File: src/rtl/dat_write_seq_pkg.sv
// Purpose: shared state encoding and gap default for the multi-block write sequencer.
// Latency: n/a (types and constants only).
// Backpressure: n/a.
package dat_write_seq_pkg;

  typedef enum logic [2:0] {
    ST_IDLE     = 3'd0,
    ST_WAIT_BUF = 3'd1,
    ST_START    = 3'd2,
    ST_RUN      = 3'd3,
    ST_GAP      = 3'd4,
    ST_DONE     = 3'd5
  } dat_wr_seq_state_e;

  // Minimum SD clock ticks between a writer done and the next writer start (Nwr).
  localparam int GapTicksDefault = 2;

endpackage

File: src/rtl/dat_write_sequencer_if.sv
// Purpose: handshake bundle between the write sequencer and the single-block data-line writer.
// Latency: n/a (wires only).
// Backpressure: writer accepts dw_start on an SD tick; dw_done and error flags are sampled on SD ticks.
// Ports: dw_start (seq->writer), dw_done / dw_crc_err / dw_end_bit_err (writer->seq).
interface dat_write_sequencer_if;
  logic dw_start;
  logic dw_done;
  logic dw_crc_err;
  logic dw_end_bit_err;

  modport master (output dw_start, input dw_done, input dw_crc_err, input dw_end_bit_err);
  modport slave  (input dw_start, output dw_done, output dw_crc_err, output dw_end_bit_err);
endinterface

File: src/rtl/dat_write_sequencer.sv
// Purpose: multi-block write controller: one writer start per block, inter-block gap, block count, status.
// Latency: start_i -> WAIT_BUF next cycle; dw_start held until an SD tick; xfer_done_o one cycle after final decision.
// Backpressure: stalls in WAIT_BUF until buf_block_ready_i; writer start is held until the SD tick.
// Ports: clk_i/rst_ni; host controls (start_i, multi_block_i, block_count_en_i, block_count_i,
//        stop_at_gap_i, abort_i, buf_block_ready_i); writer bundle dw; status outputs (busy_o,
//        block_done_o, xfer_done_o, crc_err_o, end_bit_err_o, stopped_at_gap_o, blocks_done_o).
module dat_write_sequencer
  import dat_write_seq_pkg::*;
#(
  parameter int BlockCountWidth = 16,
  parameter int GapTicks        = GapTicksDefault
) (
  input  logic                       clk_i,
  input  logic                       rst_ni,
  input  logic                       sd_clk_en_p_i,
  input  logic                       start_i,
  input  logic                       multi_block_i,
  input  logic                       block_count_en_i,
  input  logic [BlockCountWidth-1:0] block_count_i,
  input  logic                       stop_at_gap_i,
  input  logic                       abort_i,
  input  logic                       buf_block_ready_i,
  dat_write_sequencer_if.master      dw,
  output logic                       busy_o,
  output logic                       block_done_o,
  output logic                       xfer_done_o,
  output logic                       crc_err_o,
  output logic                       end_bit_err_o,
  output logic                       stopped_at_gap_o,
  output logic [BlockCountWidth-1:0] blocks_done_o
);

  localparam int GapW = (GapTicks > 0) ? $clog2(GapTicks + 1) : 1;
  localparam logic [GapW-1:0]            GapLast = GapW'(GapTicks);
  localparam logic [BlockCountWidth-1:0] CntOne  = BlockCountWidth'(1);

  dat_wr_seq_state_e            state_q, state_d;
  logic [BlockCountWidth-1:0]   remaining_q, remaining_d;
  logic [BlockCountWidth-1:0]   blocks_done_q, blocks_done_d;
  logic [GapW-1:0]              gap_cnt_q, gap_cnt_d;
  logic                         infinite_q, infinite_d;
  logic                         crc_err_q, crc_err_d;
  logic                         end_bit_err_q, end_bit_err_d;
  logic                         stopped_q, stopped_d;
  logic                         abort_pend_q, abort_pend_d;
  logic                         dw_start_s;
  logic                         blk_done_evt;

  // Writer status only counts on an SD tick.
  assign blk_done_evt = dw.dw_done & sd_clk_en_p_i;

  // State register
  always_ff @(posedge clk_i or negedge rst_ni) begin
    if (!rst_ni) begin
      state_q       <= ST_IDLE;
      remaining_q   <= '0;
      blocks_done_q <= '0;
      gap_cnt_q     <= '0;
      infinite_q    <= 1'b0;
      crc_err_q     <= 1'b0;
      end_bit_err_q <= 1'b0;
      stopped_q     <= 1'b0;
      abort_pend_q  <= 1'b0;
    end else begin
      state_q       <= state_d;
      remaining_q   <= remaining_d;
      blocks_done_q <= blocks_done_d;
      gap_cnt_q     <= gap_cnt_d;
      infinite_q    <= infinite_d;
      crc_err_q     <= crc_err_d;
      end_bit_err_q <= end_bit_err_d;
      stopped_q     <= stopped_d;
      abort_pend_q  <= abort_pend_d;
    end
  end

  // Next-state and datapath
  always_comb begin
    state_d       = state_q;
    remaining_d   = remaining_q;
    blocks_done_d = blocks_done_q;
    gap_cnt_d     = gap_cnt_q;
    infinite_d    = infinite_q;
    crc_err_d     = crc_err_q;
    end_bit_err_d = end_bit_err_q;
    stopped_d     = stopped_q;
    abort_pend_d  = abort_pend_q;

    unique case (state_q)
      ST_IDLE: begin
        // abort_i is deliberately not looked at here: a coincident start wins.
        if (start_i) begin
          remaining_d   = multi_block_i ? block_count_i : CntOne;
          infinite_d    = multi_block_i & ~block_count_en_i;
          blocks_done_d = '0;
          crc_err_d     = 1'b0;
          end_bit_err_d = 1'b0;
          stopped_d     = 1'b0;
          abort_pend_d  = 1'b0;
          state_d       = (!infinite_d && remaining_d == '0) ? ST_DONE : ST_WAIT_BUF;
        end
      end
      ST_WAIT_BUF: begin
        if (abort_i) begin
          state_d   = ST_DONE;
          stopped_d = 1'b1;
        end else if (buf_block_ready_i) begin
          state_d = ST_START;
        end
      end
      ST_START: begin
        // Abort beats a coincident tick; the writer may have seen start, the host resets the line.
        if (abort_i) begin
          state_d   = ST_DONE;
          stopped_d = 1'b1;
        end else if (sd_clk_en_p_i) begin
          state_d = ST_RUN;
        end
      end
      ST_RUN: begin
        // A block in flight always completes; abort is only remembered.
        if (abort_i) abort_pend_d = 1'b1;
        if (blk_done_evt) begin
          blocks_done_d = blocks_done_q + CntOne;
          if (!infinite_q && remaining_q != '0) remaining_d = remaining_q - CntOne;
          crc_err_d     = crc_err_q | dw.dw_crc_err;
          end_bit_err_d = end_bit_err_q | dw.dw_end_bit_err;
          gap_cnt_d     = '0;
          state_d       = ST_GAP;
        end
      end
      ST_GAP: begin
        if (abort_i) begin
          state_d   = ST_DONE;
          stopped_d = 1'b1;
        end else if (gap_cnt_q >= GapLast) begin
          if (crc_err_q || end_bit_err_q) begin
            state_d = ST_DONE;
          end else if (abort_pend_q || stop_at_gap_i) begin
            state_d   = ST_DONE;
            stopped_d = 1'b1;
          end else if (!infinite_q && remaining_q == '0) begin
            state_d = ST_DONE;
          end else begin
            state_d = ST_WAIT_BUF;
          end
        end else if (sd_clk_en_p_i) begin
          gap_cnt_d = gap_cnt_q + GapW'(1);
        end
      end
      ST_DONE: state_d = ST_IDLE;
      default: state_d = ST_IDLE;
    endcase
  end

  // Outputs
  always_comb begin
    dw_start_s   = 1'b0;
    block_done_o = 1'b0;
    xfer_done_o  = 1'b0;
    unique case (state_q)
      ST_START: dw_start_s   = ~abort_i;
      ST_RUN:   block_done_o = blk_done_evt;
      ST_DONE:  xfer_done_o  = 1'b1;
      default:  ;
    endcase
  end

  assign dw.dw_start        = dw_start_s;
  assign busy_o             = (state_q != ST_IDLE);
  assign crc_err_o          = crc_err_q;
  assign end_bit_err_o      = end_bit_err_q;
  assign stopped_at_gap_o   = stopped_q;
  assign blocks_done_o      = blocks_done_q;

endmodule

File: src/flat_wrapper.sv
// flat-port wrapper written by rule: the top's interface ports become plain ports
module dat_write_sequencer_flat import dat_write_seq_pkg::*;
#(
  parameter int BlockCountWidth = 16,
  parameter int GapTicks        = GapTicksDefault
)
  (clk_i, rst_ni, sd_clk_en_p_i, start_i, multi_block_i, block_count_en_i, block_count_i, stop_at_gap_i, abort_i, buf_block_ready_i, busy_o, block_done_o, xfer_done_o, crc_err_o, end_bit_err_o, stopped_at_gap_o, blocks_done_o, dw_dw_start, dw_dw_done, dw_dw_crc_err, dw_dw_end_bit_err);
  dat_write_sequencer_if dw_i ();
  input  logic clk_i;
  input  logic rst_ni;
  input  logic sd_clk_en_p_i;
  input  logic start_i;
  input  logic multi_block_i;
  input  logic block_count_en_i;
  input  logic [BlockCountWidth-1:0] block_count_i;
  input  logic stop_at_gap_i;
  input  logic abort_i;
  input  logic buf_block_ready_i;
  output logic busy_o;
  output logic block_done_o;
  output logic xfer_done_o;
  output logic crc_err_o;
  output logic end_bit_err_o;
  output logic stopped_at_gap_o;
  output logic [BlockCountWidth-1:0] blocks_done_o;
  output wire logic [$bits(dw_i.dw_start)-1:0] dw_dw_start;
  input wire logic [$bits(dw_i.dw_done)-1:0] dw_dw_done;
  input wire logic [$bits(dw_i.dw_crc_err)-1:0] dw_dw_crc_err;
  input wire logic [$bits(dw_i.dw_end_bit_err)-1:0] dw_dw_end_bit_err;
  assign dw_dw_start = dw_i.dw_start;
  assign dw_i.dw_done = dw_dw_done;
  assign dw_i.dw_crc_err = dw_dw_crc_err;
  assign dw_i.dw_end_bit_err = dw_dw_end_bit_err;
  dat_write_sequencer #(.BlockCountWidth(BlockCountWidth), .GapTicks(GapTicks)) u_core (.clk_i(clk_i), .rst_ni(rst_ni), .sd_clk_en_p_i(sd_clk_en_p_i), .start_i(start_i), .multi_block_i(multi_block_i), .block_count_en_i(block_count_en_i), .block_count_i(block_count_i), .stop_at_gap_i(stop_at_gap_i), .abort_i(abort_i), .buf_block_ready_i(buf_block_ready_i), .dw(dw_i), .busy_o(busy_o), .block_done_o(block_done_o), .xfer_done_o(xfer_done_o), .crc_err_o(crc_err_o), .end_bit_err_o(end_bit_err_o), .stopped_at_gap_o(stopped_at_gap_o), .blocks_done_o(blocks_done_o));
endmodule
File: config.mk
export PLATFORM = ihp-sg13g2
export DESIGN_NAME = dat_write_sequencer_flat
export DESIGN_NICKNAME = d
export VERILOG_FILES = /design/src/rtl/dat_write_seq_pkg.sv /design/src/rtl/dat_write_sequencer_if.sv /design/src/rtl/dat_write_sequencer.sv /design/src/flat_wrapper.sv
export SDC_FILE = /design/constraint.sdc
export NUM_CORES = 1
export LEC_CHECK = 0
export ABC_AREA = 1
export BUFFER_PORTS_ARGS = -buffer_cell sg13g2_buf_2
export CAP_MARGIN = 20
export CORE_UTILIZATION = 56
export DETAILED_ROUTE_END_ITERATION = 8
export PLACE_DENSITY = 0.88
export SLEW_MARGIN = 0
export SYNTH_ARGS = -nofsm -noshare
export SYNTH_HDL_FRONTEND = slang
export SYNTH_SLANG_ARGS = --single-unit
File: constraint.sdc
create_clock -name clk_i -period 2.4 [get_ports clk_i]
set_clock_uncertainty 0.05 [all_clocks]
set_input_delay 0.48 -clock clk_i [delete_from_list [all_inputs] [get_ports clk_i]]
set_output_delay 0.48 -clock clk_i [all_outputs]
set_load 0.02 [all_outputs]
* After elaboration in Yosys (flattened, before gate mapping)
Index checks and enable logic that the tools add are counted.
** Word-level totals
- Output and inout port bits :: 23
- Bits in registers :: 42
- Word-level logic and storage cells :: 101
** Cells by class
- Add/sub/neg operators :: 3
- Mux-type cells :: 41
- Bitwise operators :: 6
- Equality and inequality tests :: 18
- Reduce and logical (&&, ||, !) cells :: 23
- $lt $le $gt $ge :: 1
** Operator list (number)
- $mux W16 :: 6
- $pmux W16 S2 :: 2
- $mux W3 :: 12
- $logic_not A16 Y1 :: 2
- $add A16 B1 Y16 const B :: 1
- $reduce_bool A16 Y1 :: 1
- $sub A16 B1 Y16 const B :: 1
- $pmux W3 S5 :: 1
- $mux W1 :: 11
- $ne A2 B2 Y1 const B :: 5
- $reduce_and A5 Y1 :: 2
- $ne A3 B3 Y1 const B :: 3
- $mux W2 :: 4
- $eq A3 B2 Y1 const B :: 2
- $eq A3 B3 Y1 const B :: 2
- $ne A2 B1 Y1 const B :: 3
- $ne A3 B2 Y1 const B :: 2
- $pmux W1 S2 :: 3
- $reduce_and A3 Y1 :: 2
- $reduce_and A6 Y1 :: 1
- $reduce_bool A3 Y1 :: 2
- $pmux W2 S2 :: 1
- $reduce_and A4 Y1 :: 1
- $reduce_bool A2 Y1 :: 2
- other kinds (13) :: 20

* Logic depth before layout (Yosys ltp)
Gate-level depths: netlist of the first run.
- Word-level depth :: 8
- Gate-level depth with buffers :: 15
- Mapped depth without buffers :: 15

* Worst setup path before layout of the first run
No wires, ideal clock.
- Path type :: input -> register
- Start point :: input dw_dw_done
- End point :: register u_core.blocks_done_q[12], in the netlist u_core.blocks_done_o[12]
- Path slack :: 0.501 ns
- Buffers on the path :: 0
- Cell stages on the path :: 14
- Arrival :: 1.719 ns
- Library setup time :: 0.130 ns
- Path through :: nand2_1 > nor2_1 > nor2_2 > nor2b_2 > nand2_1 > nor2b_1 > nand2_1 > nor2_1 > nand2_1 > nor2b_2 > nand2_1 > nor2_1 > nor2_1 > nor3_1
** Between the ends
- Word-level cells in the longest chain between the ends :: 3
** RTL lines
- start: declaration :: RTL line flat_wrapper.sv:27 : input wire logic [$bits(dw_i.dw_done)-1:0] dw_dw_done;
- $and A1 B1 Y1 :: RTL line dat_write_sequencer.sv:50 : assign blk_done_evt = dw.dw_done & sd_clk_en_p_i;
- $ne A2 B1 Y1 (no source line)
- $reduce_and A3 Y1 (no source line)
- end signal: assignment :: RTL line dat_write_sequencer.sv:67 : blocks_done_q <= blocks_done_d;
- end: declaration :: RTL line dat_write_sequencer.sv:39 : logic [BlockCountWidth-1:0] blocks_done_q, blocks_done_d;
Every way passes these cells.
A chain may end at the register's enable or synchronous reset.

* Final worst setup path of the first run
- Start point :: register u_core.remaining_q[0]
- End point :: register u_core.remaining_q[9]
** Between the ends
- Word-level cells in the longest chain between the ends :: 4
** RTL lines
- start: declaration :: RTL line dat_write_sequencer.sv:38 : logic [BlockCountWidth-1:0] remaining_q, remaining_d;
- start signal: assignment :: RTL line dat_write_sequencer.sv:66 : remaining_q <= remaining_d;
- $sub A16 B1 Y16 or $reduce_bool A16 Y1 (tied branches) :: RTL line dat_write_sequencer.sv:125 : if (!infinite_q && remaining_q != '0) remaining_d = remaining_q - CntOne;
- $mux W16 or $logic_and A1 B1 Y1 (tied branches) :: RTL line dat_write_sequencer.sv:125
- $mux W16 or $ne A2 B1 Y1 (tied branches)
- $pmux W16 S2 or $reduce_and A4 Y1 (tied branches)
Parallel ways exist; a longest one is shown, timed or not. The select of a mux whose other input is x is not followed.

==> metrics.md, run 1 <==
| Metric | Value |
|---|---|
| Area delta synth->final | 14.77% |
| Root Driver | buf_4 |
| Cell leakage power | 182.8 nW |
| Worst Max-Slew Pin Slew | ~0.28 ns |
| DR vias/cell | roughly 5.9 |
| R2R cell count | 10 |
| Antenna violations before repair | 0 |
| Tmin final | between 2 and 2.5 ns |
| Yosys warnings | 1 |
| Netlist Area Pre-Place | approximately 4400 µm² |
| Die Y | approximately 120 µm |
| Nets@finish | approximately 430 |
| Crit-path cells | nor2_2 -> nand4_1 -> nor3_2 -> nand4_1 -> nor3_2 -> nand3_1 -> nor2_1 -> nor2b_1 -> buf_1 -> o21ai_1 |
| TritonCTS clock tree | done |
| Total grt overflow | 0 |
| Final setup fails | 0 |
| Die W | 124.1 µm |
| R2R Path End | u_core.remaining_q[9] |
| Critical Path Max Stage Delay | approximately 0.30 ns |
| CTS clk-pin slew, worst paths | around 0.050 ns |
| Latest clock arrival within the worst-skew pair | about 0.23 ns |
| Max-slew headroom at the worst pin | 0.8884 |
| Setup_tns | 0 ns |
| Multi-input gate area | a little over 2000 µm² |
| Ratio of final minimum period to clock period | 0.8344 |
| Post-Place Cells | between 300 and 400 |
| Hold path cells | 2 |
| PD cells | 431.9 nW/µm² |
| Total Wirelength | 8550 µm |
| Critical Path End Type | flip-flop |
| Max-fanout violation count | 0 |
| Top-level port count | 51 |
| FP Rows | 23 |
| Drt first-iter violations | between 150 and 200 |
| Yosys top cell area share | 0.4627 |
| Initial Util | 0.5760 |
| HP Class | reg -> reg |
| DRT Pass-1 Iters | 4 |
| Largest net degree at the start of global routing | 9 |
| Syn_area_per_cell | about 14 µm² |
| Post-synth top cells | nand2_1 (62), dfrbpq_1 (42), nor2_1 (41) |
| Fin cells | around 400 |
| Max FO, Critical Path | 8 |
| WL Metal3 | between 3000 and 4000 µm |
| Via Count | between 2000 and 2500 |
| Core area | 7720 µm² |
| DRC viols | 0 |
| Highest clock rate | 499.4 MHz |
| Primary FF master, synth | dfrbpq_1 |
| Metal4 Wirelength | 296 µm |
| Seq. cell area | ~2100 µm² |
| Final Max Slew Viols | 0 |
| Clock sink count | 42 |
| Cts hold-fix bufs | 0 |
| Worst Setup EP | u_core.remaining_q[9] |
| Synthesized instance count | approximately 330 |
| # Taps | 0 |
| Syn nets | around 360 |
| Largest area contributor in the netlist | dfrbpq_1 |
| Critical path's slowest cell | nand4_1 |
| Critical path class | reg -> reg |
| GP Congestion | 0.5017 |
| Worst reg2reg setup slack | approximately 0.40 ns |
| DR WL/cell | 21.22 µm |
| Count of input and output buffers | 50 |
| Metal2 WL | approximately 4700 µm |
| Reg-to-Reg Start | u_core.remaining_q[0] |
| Max cap viols | 0 |
| CP arrival | 2.05 ns |
| H-tree Lvls | 3 |
| Max layer used | Metal5 |
| Most frequent cell after synthesis | nand2_1 |
| FF+latch count, synth | 42 |
| Peak VDD IR | between 2 and 2.5 mV |
| # resized after CTS | 0 |
| Full die area | 15400 µm² |
| Post-CTS Setup Bufs | 0 |
| First-pass GRT wire length | between 10000 and 15000 µm |
| Ant diodes | 0 |
| Total track usage | 0.08018 |
| Top cells by area, synth | dfrbpq_1 (46%), nand2_1 (10%), o21ai_1 (7.1%) |
| CTS buffer count | 9 |
| Crit path required time | 2.44 ns |
| Final hold violation count | 0 |
| Critical Path Start | u_core.remaining_q[0] |
| Worst setup SP type | flip-flop |
| Vias in the first global route | 2363 |
| Yosys cell types | 26 |
| Status | finished clean |
| Number of routed nets with antenna violations | 0 |
| Proportion of layout cells with a drive suffix above 1 | 0.1663 |
| Register area share after synthesis | 0.4627 |
| RSZ-0062 raised after global routing | false |
| Clock buffer depth | 2 |
| Fillers | ~420 |
| Post-detailed-placement half-perimeter wirelength | between 6000 and 7000 µm |
## report_power, final
| part | total, mW | switching, mW | internal [mW] |
|---|---|---|---|
| sequential | 1.30 | 0.0893 | 1.22 |
| clock | 0.304 | 0.159 | 0.145 |
| combinational | 0.596 | 0.378 | 0.218 |
## metal layers
metal,up-vias,track usage
Metal2,1055,0.2180
Metal4,3,0
Metal1,1256,-
Metal3,55,0.1160
Metal5,-,0
## cells by family after synthesis
logic type / synth area share
buffers and inverters: 0.07181
AND/OR/NAND/NOR: 0.3191
AO/OA/AOI/OAI: 0.1269
flip-flops: 0.4627
XOR/XNOR: 0.01958
## sequential cells by signal, indices dropped and copies added, names as in the netlist
register                 cells
u_core.remaining_q          16
u_core.state_q               3
u_core.crc_err_o             1
u_core.stopped_at_gap_o      1
u_core.infinite_q            1
u_core.blocks_done_o        16
u_core.gap_cnt_q             2
u_core.abort_pend_q          1
u_core.end_bit_err_o         1
## layout make-up
class	instances	area share
multi-input combinational	237	0.4056
clock buffer	9	0.02560
sequential	42	0.4031
inverter	39	0.04195
clock inverter	6	0.006399
timing repair buffer	70	0.1173
## worst min-delay path by stage
stage / start / end
final: u_core.gap_cnt_q[1] / u_core.gap_cnt_q[1]
after global routing: u_core.end_bit_err_o / u_core.end_bit_err_o
after CTS: u_core.end_bit_err_o / u_core.end_bit_err_o
after detailed placement: u_core.end_bit_err_o / u_core.end_bit_err_o
after global placement: u_core.gap_cnt_q[1] / u_core.gap_cnt_q[1]
after floorplan: u_core.gap_cnt_q[1] / u_core.gap_cnt_q[1]
## layout by cell type (no fill, tap or decap), drive strengths merged
cell type	Yosys	layout
nand4	6	6
nand2b	4	4
o21ai	35	35
a221oi	1	1
nor2	44	44
nor2b	6	6
xnor2	6	6
dfrbpq	42	42
a22oi	2	2
buf	9	79
a21o	3	3
and2	3	3
nand2	62	62
nor4	3	3
nor3	21	21
a21oi	19	19
nand3b	3	3
inv	39	45
or2	1	1
nand3	18	18
## per-stage QoR
step | total power [mW] | cell area (µm²) | hold slack [ns] | utilization | setup WS [ns]
2_1_floorplan | 1.729 | 4447 | 0.2125 | - | 0.5012
3_3_place_gp | 1.878 | 4941 | 0.2288 | 0.6400 | 0.4697
3_5_place_dp | 1.905 | 4941 | 0.2379 | 0.6400 | 0.3492
4_1_cts | 2.211 | 5104 | 0.2497 | 0.6611 | 0.4278
5_1_grt | 2.342 | 5104 | 0.2755 | 0.6611 | 0.1774
6_report | 2.204 | 5104 | 0.2472 | 0.6611 | 0.3975
## critical path, delay by kind of cell (launching register included)
kind | cells | cell delay [ns]
flops | 1 | 0.22
simple gates | 8 | 1.33
buf+inv | 1 | 0.17
compound gates | 1 | 0.11
No activity file was read; power rests on OpenSTA's default activity.
==> inputs of run 2 (changes only) <==
--- a/config.mk
+++ b/config.mk
@@ -5,12 +5,12 @@
 export SDC_FILE = /design/constraint.sdc
 export NUM_CORES = 1
 export LEC_CHECK = 0
-export ABC_AREA = 1
+export ABC_AREA = 0
 export BUFFER_PORTS_ARGS = -buffer_cell sg13g2_buf_2
 export CAP_MARGIN = 20
-export CORE_UTILIZATION = 56
+export CORE_UTILIZATION = 52
 export DETAILED_ROUTE_END_ITERATION = 8
-export PLACE_DENSITY = 0.88
+export PLACE_DENSITY = 0.84
 export SLEW_MARGIN = 0
 export SYNTH_ARGS = -nofsm -noshare
 export SYNTH_HDL_FRONTEND = slang
==> constraint.sdc (replaced) <==
create_clock -name clk_i -period 1.76 [get_ports clk_i]
set_clock_uncertainty 0.05 [all_clocks]
set_input_delay 0.352 -clock clk_i [delete_from_list [all_inputs] [get_ports clk_i]]
set_output_delay 0.352 -clock clk_i [all_outputs]
set_load 0.02 [all_outputs]
==> run 2 against run 1 <==
- flip-flop and latch count unchanged
- sequential share of layout area down 3.3 points
- power up 48%
- register-to-register slack worse by 0.16 ns
- via count increased by 14%
- die area grew 14%
- critical path depth decreased by 5
- cell count rose by 0.50%
- sequential power is 38% higher
- highest routed layer unchanged
==> metrics.md, run 2 <==
| Metric | Value |
|---|---|
| TritonCTS clock tree | done |
| Ant diodes | 0 |
| Worst setup SP type | flip-flop |
| # resized after CTS | 0 |
| Gr busiest metal | Metal2 |
| Register area share after synthesis | 0.4176 |
| Highest clock rate | between 600 and 700 MHz |
| Total Wirelength | slightly above 10000 µm |
| Die Y | 132.4 µm |
| Number of routed nets with antenna violations | 0 |
| # Taps | 0 |
| DR WL/cell | around 26 µm |
| Largest family of logic cells by synthesized area | simple AND/OR/NAND/NOR gates |
| Initial Util | 0.5378 |
| Post-detailed-placement half-perimeter wirelength | about 8300 µm |
| Critical Path Max Stage Delay | ~0.22 ns |
| Metal4 GRT Util | 0.003229 |
| Primary FF master, synth | dfrbpq_1 |
| Mux cell area share after synthesis | 0.007365 |
| Proportion of layout cells with a drive suffix above 1 | 0.1951 |
| Cell leakage power | 246.1 nW |
| Peak VDD IR | 7.205 mV |
| Cell Area, Placed | 5394 µm² |
| Clock buffer depth | 2 |
| Most frequent cell after synthesis | dfrbpq_1 |
| RSZ-0062 raised after global routing | false |
| Critical Path Start | u_core.state_q[0] |
| Drt first-iter violations | between 200 and 300 |
| H-tree Lvls | 3 |
| Tmin final | approximately 1.5 ns |
| Post-synth top cells | dfrbpq_1 (42), o21ai_1 (34), a21oi_1 (23) |
| DRC viols | 0 |
| First-pass GRT wire length | ~17000 µm |
| Yosys cell types | 32 |
| Final hold violation count | 0 |
| Max FO, Critical Path | 8 |
| Latest clock arrival within the worst-skew pair | about 0.24 ns |
| Syn_area_per_cell | 14.84 µm² |
| Core area | around 9200 µm² |
| Combinational Power Share | 0.321 |
| Via Count | roughly 2700 |
| Post-CTS Setup Bufs | 0 |
| Xor-xnor portion of the synthesized cell area | 0.03535 |
| Total track usage | 0.08314 |
| Setup_tns | 0 ns |
| Clock sink count | 42 |
| Yosys warnings | 1 |
| Worst hold start | block_count_i[15] |
| Netlist Area Pre-Place | 4928 µm² |
| PD cells | about 600 nW/µm² |
| GP Congestion | 0.5145 |
| R2R cell count | 6 |
| Crit path depth | 5 |
| Clock network fraction of design power | 0.132 |
| Reg-to-Reg Start | u_core.state_q[2] |
| FP Rows | 25 |
| Critical Path End Type | primary output |
| Vias in the first global route | ~2600 |
| Global Route Metal2 Usage | 0.2277 |
| Critical path's slowest cell | dfrbpq_1 |
| Die W | roughly 130 µm |
| Max-fanout violation count | 0 |
| Antenna violations before repair | 0 |
| Full die area | about 18000 µm² |
| Root Driver | buf_4 |
| Cts hold-fix bufs | 0 |
| FF+latch count, synth | 42 |
| Crit-path cells | buf_1 -> buf_1 -> nor3_1 -> and2_1 -> buf_2 |
| Critical path class | reg -> out |
| CP Buf/Inv Count | 3 |
| CTS clk-pin slew, worst paths | roughly 0.050 ns |
| NetSw | between 1 and 1.5 mW |
| Simple-gate share of the synthesized area | 0.3196 |
| HP Class | in -> reg |
| DRT Pass-1 Iters | 4 |
| Cell Int Power | 2.243 mW |
| Worst Max-Slew Pin Slew | between 0.3 and 0.4 ns |
| Crit path required time | between 1 and 1.5 ns |
| Final instance area | 5558 µm² |
| Sw Share | 0.3128 |
| Hold path cells | 3 |
| Cell mode on critical path | buf_1 |
| Total grt overflow | 0 |
| Count of input and output buffers | 50 |
| Final Max Slew Viols | 0 |
| Final setup fails | 0 |
| Metal3 GRT Util | 0.1163 |
| Reg power frac | 0.547 |
| Largest area contributor in the netlist | dfrbpq_1 |
| Syn nets | between 300 and 400 |
| Commonest non-fill, non-tap cell in the layout | buf_2 |
| Top-level port count | 51 |
| Fraction of the mapped netlist area in compound gates | 0.1538 |
| Synthesized instance count | 332 |
| Area delta synth->final | 12.78% |
| Top cells by area, synth | dfrbpq_1 (42%), o21ai_1 (6.3%), a21oi_1 (4.2%) |
| Largest net degree at the start of global routing | 9 |
| Max cap viols | 0 |
| CP arrival | 1.14 ns |
| Ratio of final minimum period to clock period | 0.8772 |
| Status | finished clean |
| Max-slew headroom at the worst pin | 0.8704 |
| Yosys top cell area share | 0.4176 |
| Nets@finish | roughly 430 |
| Most frequent cells in the layout | buf_2 (50), dfrbpq_1 (42), o21ai_1 (34) |
| CTS buffer count | 9 |
| DR vias/cell | ~6.7 |
| CP delay by family, top | buffers and inverters |
run 2: cells by family after synthesis:
family / count (synthesis)
compound gates: 78
xor+xnor: 12
buf+inv: 40
flops: 42
mux: 2
simple gates: 158
run 2: power groups by stage:
stage / sequential, mW / clock (mW) / combinational [mW]
4_1_cts: 1.78 / 0.439 / 1.04
6_report: 1.79 / 0.431 / 1.05
5_1_grt: 1.81 / 0.481 / 1.16
3_3_place_gp: 1.79 / 0 / 1.01
2_1_floorplan: 1.77 / 0 / 0.786
3_5_place_dp: 1.80 / 0 / 1.03
run 2: cell type report:
type / count / area [µm²]
Timing Repair Buffer: 80 / 694.9
Sequential cell: 42 / 2058
Inverter: 18 / 97.98
Clock buffer: 9 / 130.6
Multi-Input combinational cell: 250 / 2544
Clock inverter: 6 / 32.66
Fill cell: 518 / 3605
run 2: worst register-to-register path, stage delays in order (launching register included):
cell,delay (ns)
dfrbpq_1,0.22
buf_1,0.15
nand3b_1,0.33
inv_1,0.23
and4_1,0.24
nand3_1,0.10
a21oi_1,0.08
run 2: worst paths after layout:
check / to / slack, ns
max: dw_dw_start / 0.22
min: u_core.remaining_q[15] / 0.24
max reg2reg: u_core.blocks_done_o[13] / 0.24
min reg2reg: u_core.abort_pend_q / 0.26
max in group asynchronous: u_core.blocks_done_o[10] / 0.90
min in group asynchronous: u_core.blocks_done_o[3] / 0.31
run 2: per-layer routing:
| layer | vias to the layer above | routed length (µm) | part of all wire |
|---|---|---|---|
| Metal1 | 1361 | - | - |
| Metal2 | 1221 | 5436 | 0.53 |
| Metal3 | 112 | 4193 | 0.41 |
| Metal4 | 2 | 706 | 0.068 |
| Metal5 | - | 6 | 0.00058 |
run 2: metrics by stage:
stage / hold WS [ns] / util / power [mW] / setup slack, ns / cells
3_5_place_dp: 0.2461 / 0.5887 / 2.835 / 0.2364 / 390
5_1_grt: 0.2293 / 0.6065 / 3.450 / 0.09841 / 405
6_report: 0.2429 / 0.6065 / 3.264 / 0.2162 / 405
2_1_floorplan: 0.2198 / - / 2.560 / 0.5196 / 332
4_1_cts: 0.2358 / 0.6065 / 3.261 / 0.2072 / 405
3_3_place_gp: 0.2430 / 0.5887 / 2.804 / 0.2703 / 390
==> inputs of run 3 (changes only) <==
--- a/config.mk
+++ b/config.mk
@@ -8,9 +8,9 @@
 export ABC_AREA = 0
 export BUFFER_PORTS_ARGS = -buffer_cell sg13g2_buf_2
 export CAP_MARGIN = 20
-export CORE_UTILIZATION = 52
+export CORE_UTILIZATION = 57
 export DETAILED_ROUTE_END_ITERATION = 8
-export PLACE_DENSITY = 0.84
+export PLACE_DENSITY = 0.88
 export SLEW_MARGIN = 0
 export SYNTH_ARGS = -nofsm -noshare
 export SYNTH_HDL_FRONTEND = slang
==> constraint.sdc (replaced) <==
create_clock -name clk_i -period 1.7 [get_ports clk_i]
set_clock_uncertainty 0.05 [all_clocks]
set_input_delay 0.34 -clock clk_i [delete_from_list [all_inputs] [get_ports clk_i]]
set_output_delay 0.34 -clock clk_i [all_outputs]
set_load 0.02 [all_outputs]
==> run 3 against run 2 <==
- global-route usage increased by 0.60 points
- sequential power increased by 4%
- cell count unchanged
- count of clock-buffer cells in the layout unchanged
- flip-flop and latch count unchanged
- die area decreased by 6.5%
- via count increased by 0.26%
- critical path type is now reg -> reg
- largest power group unchanged
==> metrics.md, run 3 (same netlist as run 2, synthesis figures left out) <==
| Metric | Value |
|---|---|
| Vias in the first global route | about 2600 |
| Dpl ws | 0.1358 ns |
| Cell Area, Placed | 5376 µm² |
| Die Y | 128.0 µm |
| # Taps | 0 |
| Drt first-iter violations | 239 |
| Clock sink count | between 40 and 50 |
| DR WL/cell | 25.35 µm |
| Worst reg2reg setup slack | 0.11 ns |
| Peak VDD IR | approximately 5.6 mV |
| Proportion of layout cells with a drive suffix above 1 | 0.1975 |
| R2R Path End | u_core.remaining_q[9] |
| DRT Pass-1 Iters | 5 |
| CTS buffer count | 9 |
| Clock network fraction of design power | 0.130 |
| Count of input and output buffers | 50 |
| Cell leakage power | between 200 and 250 nW |
| FP Rows | 24 |
| Tmin final | 1.586 ns |
| Final hold violation count | 0 |
| Highest clock rate | ~630 MHz |
| CTS clk-pin slew, worst paths | 0.05 ns |
| Nets@finish | about 430 |
| Final hold slack | roughly 0.24 ns |
| Worst hold start | block_count_i[15] |
| Hold path cells | 3 |
| Worst setup SP type | flip-flop |
| Post-detailed-placement half-perimeter wirelength | between 8000 and 9000 µm |
| Latest clock arrival within the worst-skew pair | 0.24 ns |
| Final setup fails | 0 |
| Most frequent cells in the layout | buf_2 (53), dfrbpq_1 (42), o21ai_1 (34) |
| GP Congestion | 0.4965 |
| Status | finished clean |
| DR vias/cell | around 6.7 |
| Die W | 128.0 µm |
| R2R cell count | 8 |
| Combinational Power Share | 0.319 |
| Cell Int Power | 2.313 mW |
| DRC viols | 0 |
| Reg-to-Reg Start | u_core.state_q[0] |
| Top-level port count | 51 |
| Sw Share | 0.3139 |
| Worst Max-Slew Pin Slew | roughly 0.33 ns |
| HP Class | in -> reg |
| Critical path class | reg -> reg |
| Final Max Slew Viols | 0 |
| Core area | 8404 µm² |
| NetSw | approximately 1.1 mW |
| Root Driver | buf_4 |
| H-tree Lvls | 3 |
| Total Wirelength | around 10000 µm |
| RSZ-0062 raised after global routing | false |
| Area delta synth->final | 12.41% |
| Max-slew headroom at the worst pin | 0.8665 |
| Via Count | between 2000 and 3000 |
| Ratio of final minimum period to clock period | 0.9330 |
| Initial Util | 0.5864 |
| PD cells | between 600 and 700 nW/µm² |
| CP arrival | roughly 1.7 ns |
| Cts hold-fix bufs | 0 |
| Setup ws final | approximately 0.11 ns |
| Critical Path End Type | flip-flop |
| Post-CTS Setup Bufs | 0 |
| Ant diodes | 0 |
| Final Power | between 3 and 4 mW |
| Max FO, Critical Path | 8 |
| Worst Hold End | u_core.remaining_q[15] |
| # resized after CTS | 0 |
| Crit path required time | ~1.8 ns |
| TritonCTS clock tree | done |
| Max cap viols | 0 |
| Total grt overflow | 0 |
| Total track usage | 0.08917 |
| Setup_tns | 0 ns |
| Reg power frac | 0.551 |
| First-pass GRT wire length | between 15000 and 20000 µm |
| Number of routed nets with antenna violations | 0 |
| Commonest non-fill, non-tap cell in the layout | buf_2 |
| Antenna violations before repair | 0 |
| Largest net degree at the start of global routing | 9 |
| Full die area | roughly 16000 µm² |
| Max-fanout violation count | 0 |
| Final instance area | 5539 µm² |
| Clock buffer depth | 2 |
==> run 3: cell count changes in the layout (fill, tap and decap cells not counted) <==
cell,before,now
buf_8,1,0
buf_1,28,27
buf_2,50,53
buf_4,10,9
==> run 3: area by class of cell <==
cell class                      count  area [µm²]
Fill cell                         436        2865
Inverter                           18       97.98
Clock inverter                      6       32.66
Clock buffer                        9       130.6
Timing Repair Buffer               80       676.8
Sequential cell                    42        2058
Multi-Input combinational cell    250        2544
==> run 3: power groups by stage <==
stage	clock network (mW)	logic, mW	registers, mW
finish	0.439	1.07	1.86
global route	0.495	1.19	1.88
CTS	0.454	1.06	1.86
detailed placement	0	1.06	1.87
global placement	0	1.03	1.86
floorplan	0	0.814	1.84
==> run 3: critical path, cell delays in order (launching register included) <==
cell	delay, ns
dfrbpq_1	0.24
buf_1	0.17
nand2b_1	0.14
nor2_2	0.14
buf_1	0.17
buf_1	0.20
a22oi_1	0.11
nor3_1	0.14
a21o_1	0.11
==> run 3: metrics by stage <==
stage          utilization  instances
6_report            0.6591        405
5_1_grt             0.6591        405
3_5_place_dp        0.6397        390
4_1_cts             0.6591        405
3_3_place_gp        0.6397        390
2_1_floorplan            -        332
==> run 3: layer usage <==
metal | vias up | GRT usage | wire (µm)
Metal5 | - | 0 | 6
Metal3 | 112 | 0.1278 | 4273
Metal1 | 1354 | - | -
Metal4 | 4 | 0.002044 | 632
Metal2 | 1233 | 0.2407 | 5354
==> run 3: worst max path at each step <==
stage                       from                        to  slack, ns
6_report       u_core.state_q[0]     u_core.remaining_q[9]       0.11
5_1_grt        u_core.state_q[1]     u_core.remaining_q[9]       0.01
4_1_cts        u_core.state_q[0]     u_core.remaining_q[9]       0.15
3_5_place_dp       sd_clk_en_p_i     u_core.remaining_q[9]       0.14
3_3_place_gp       sd_clk_en_p_i     u_core.remaining_q[9]       0.22
2_1_floorplan         dw_dw_done  u_core.blocks_done_o[14]       0.47
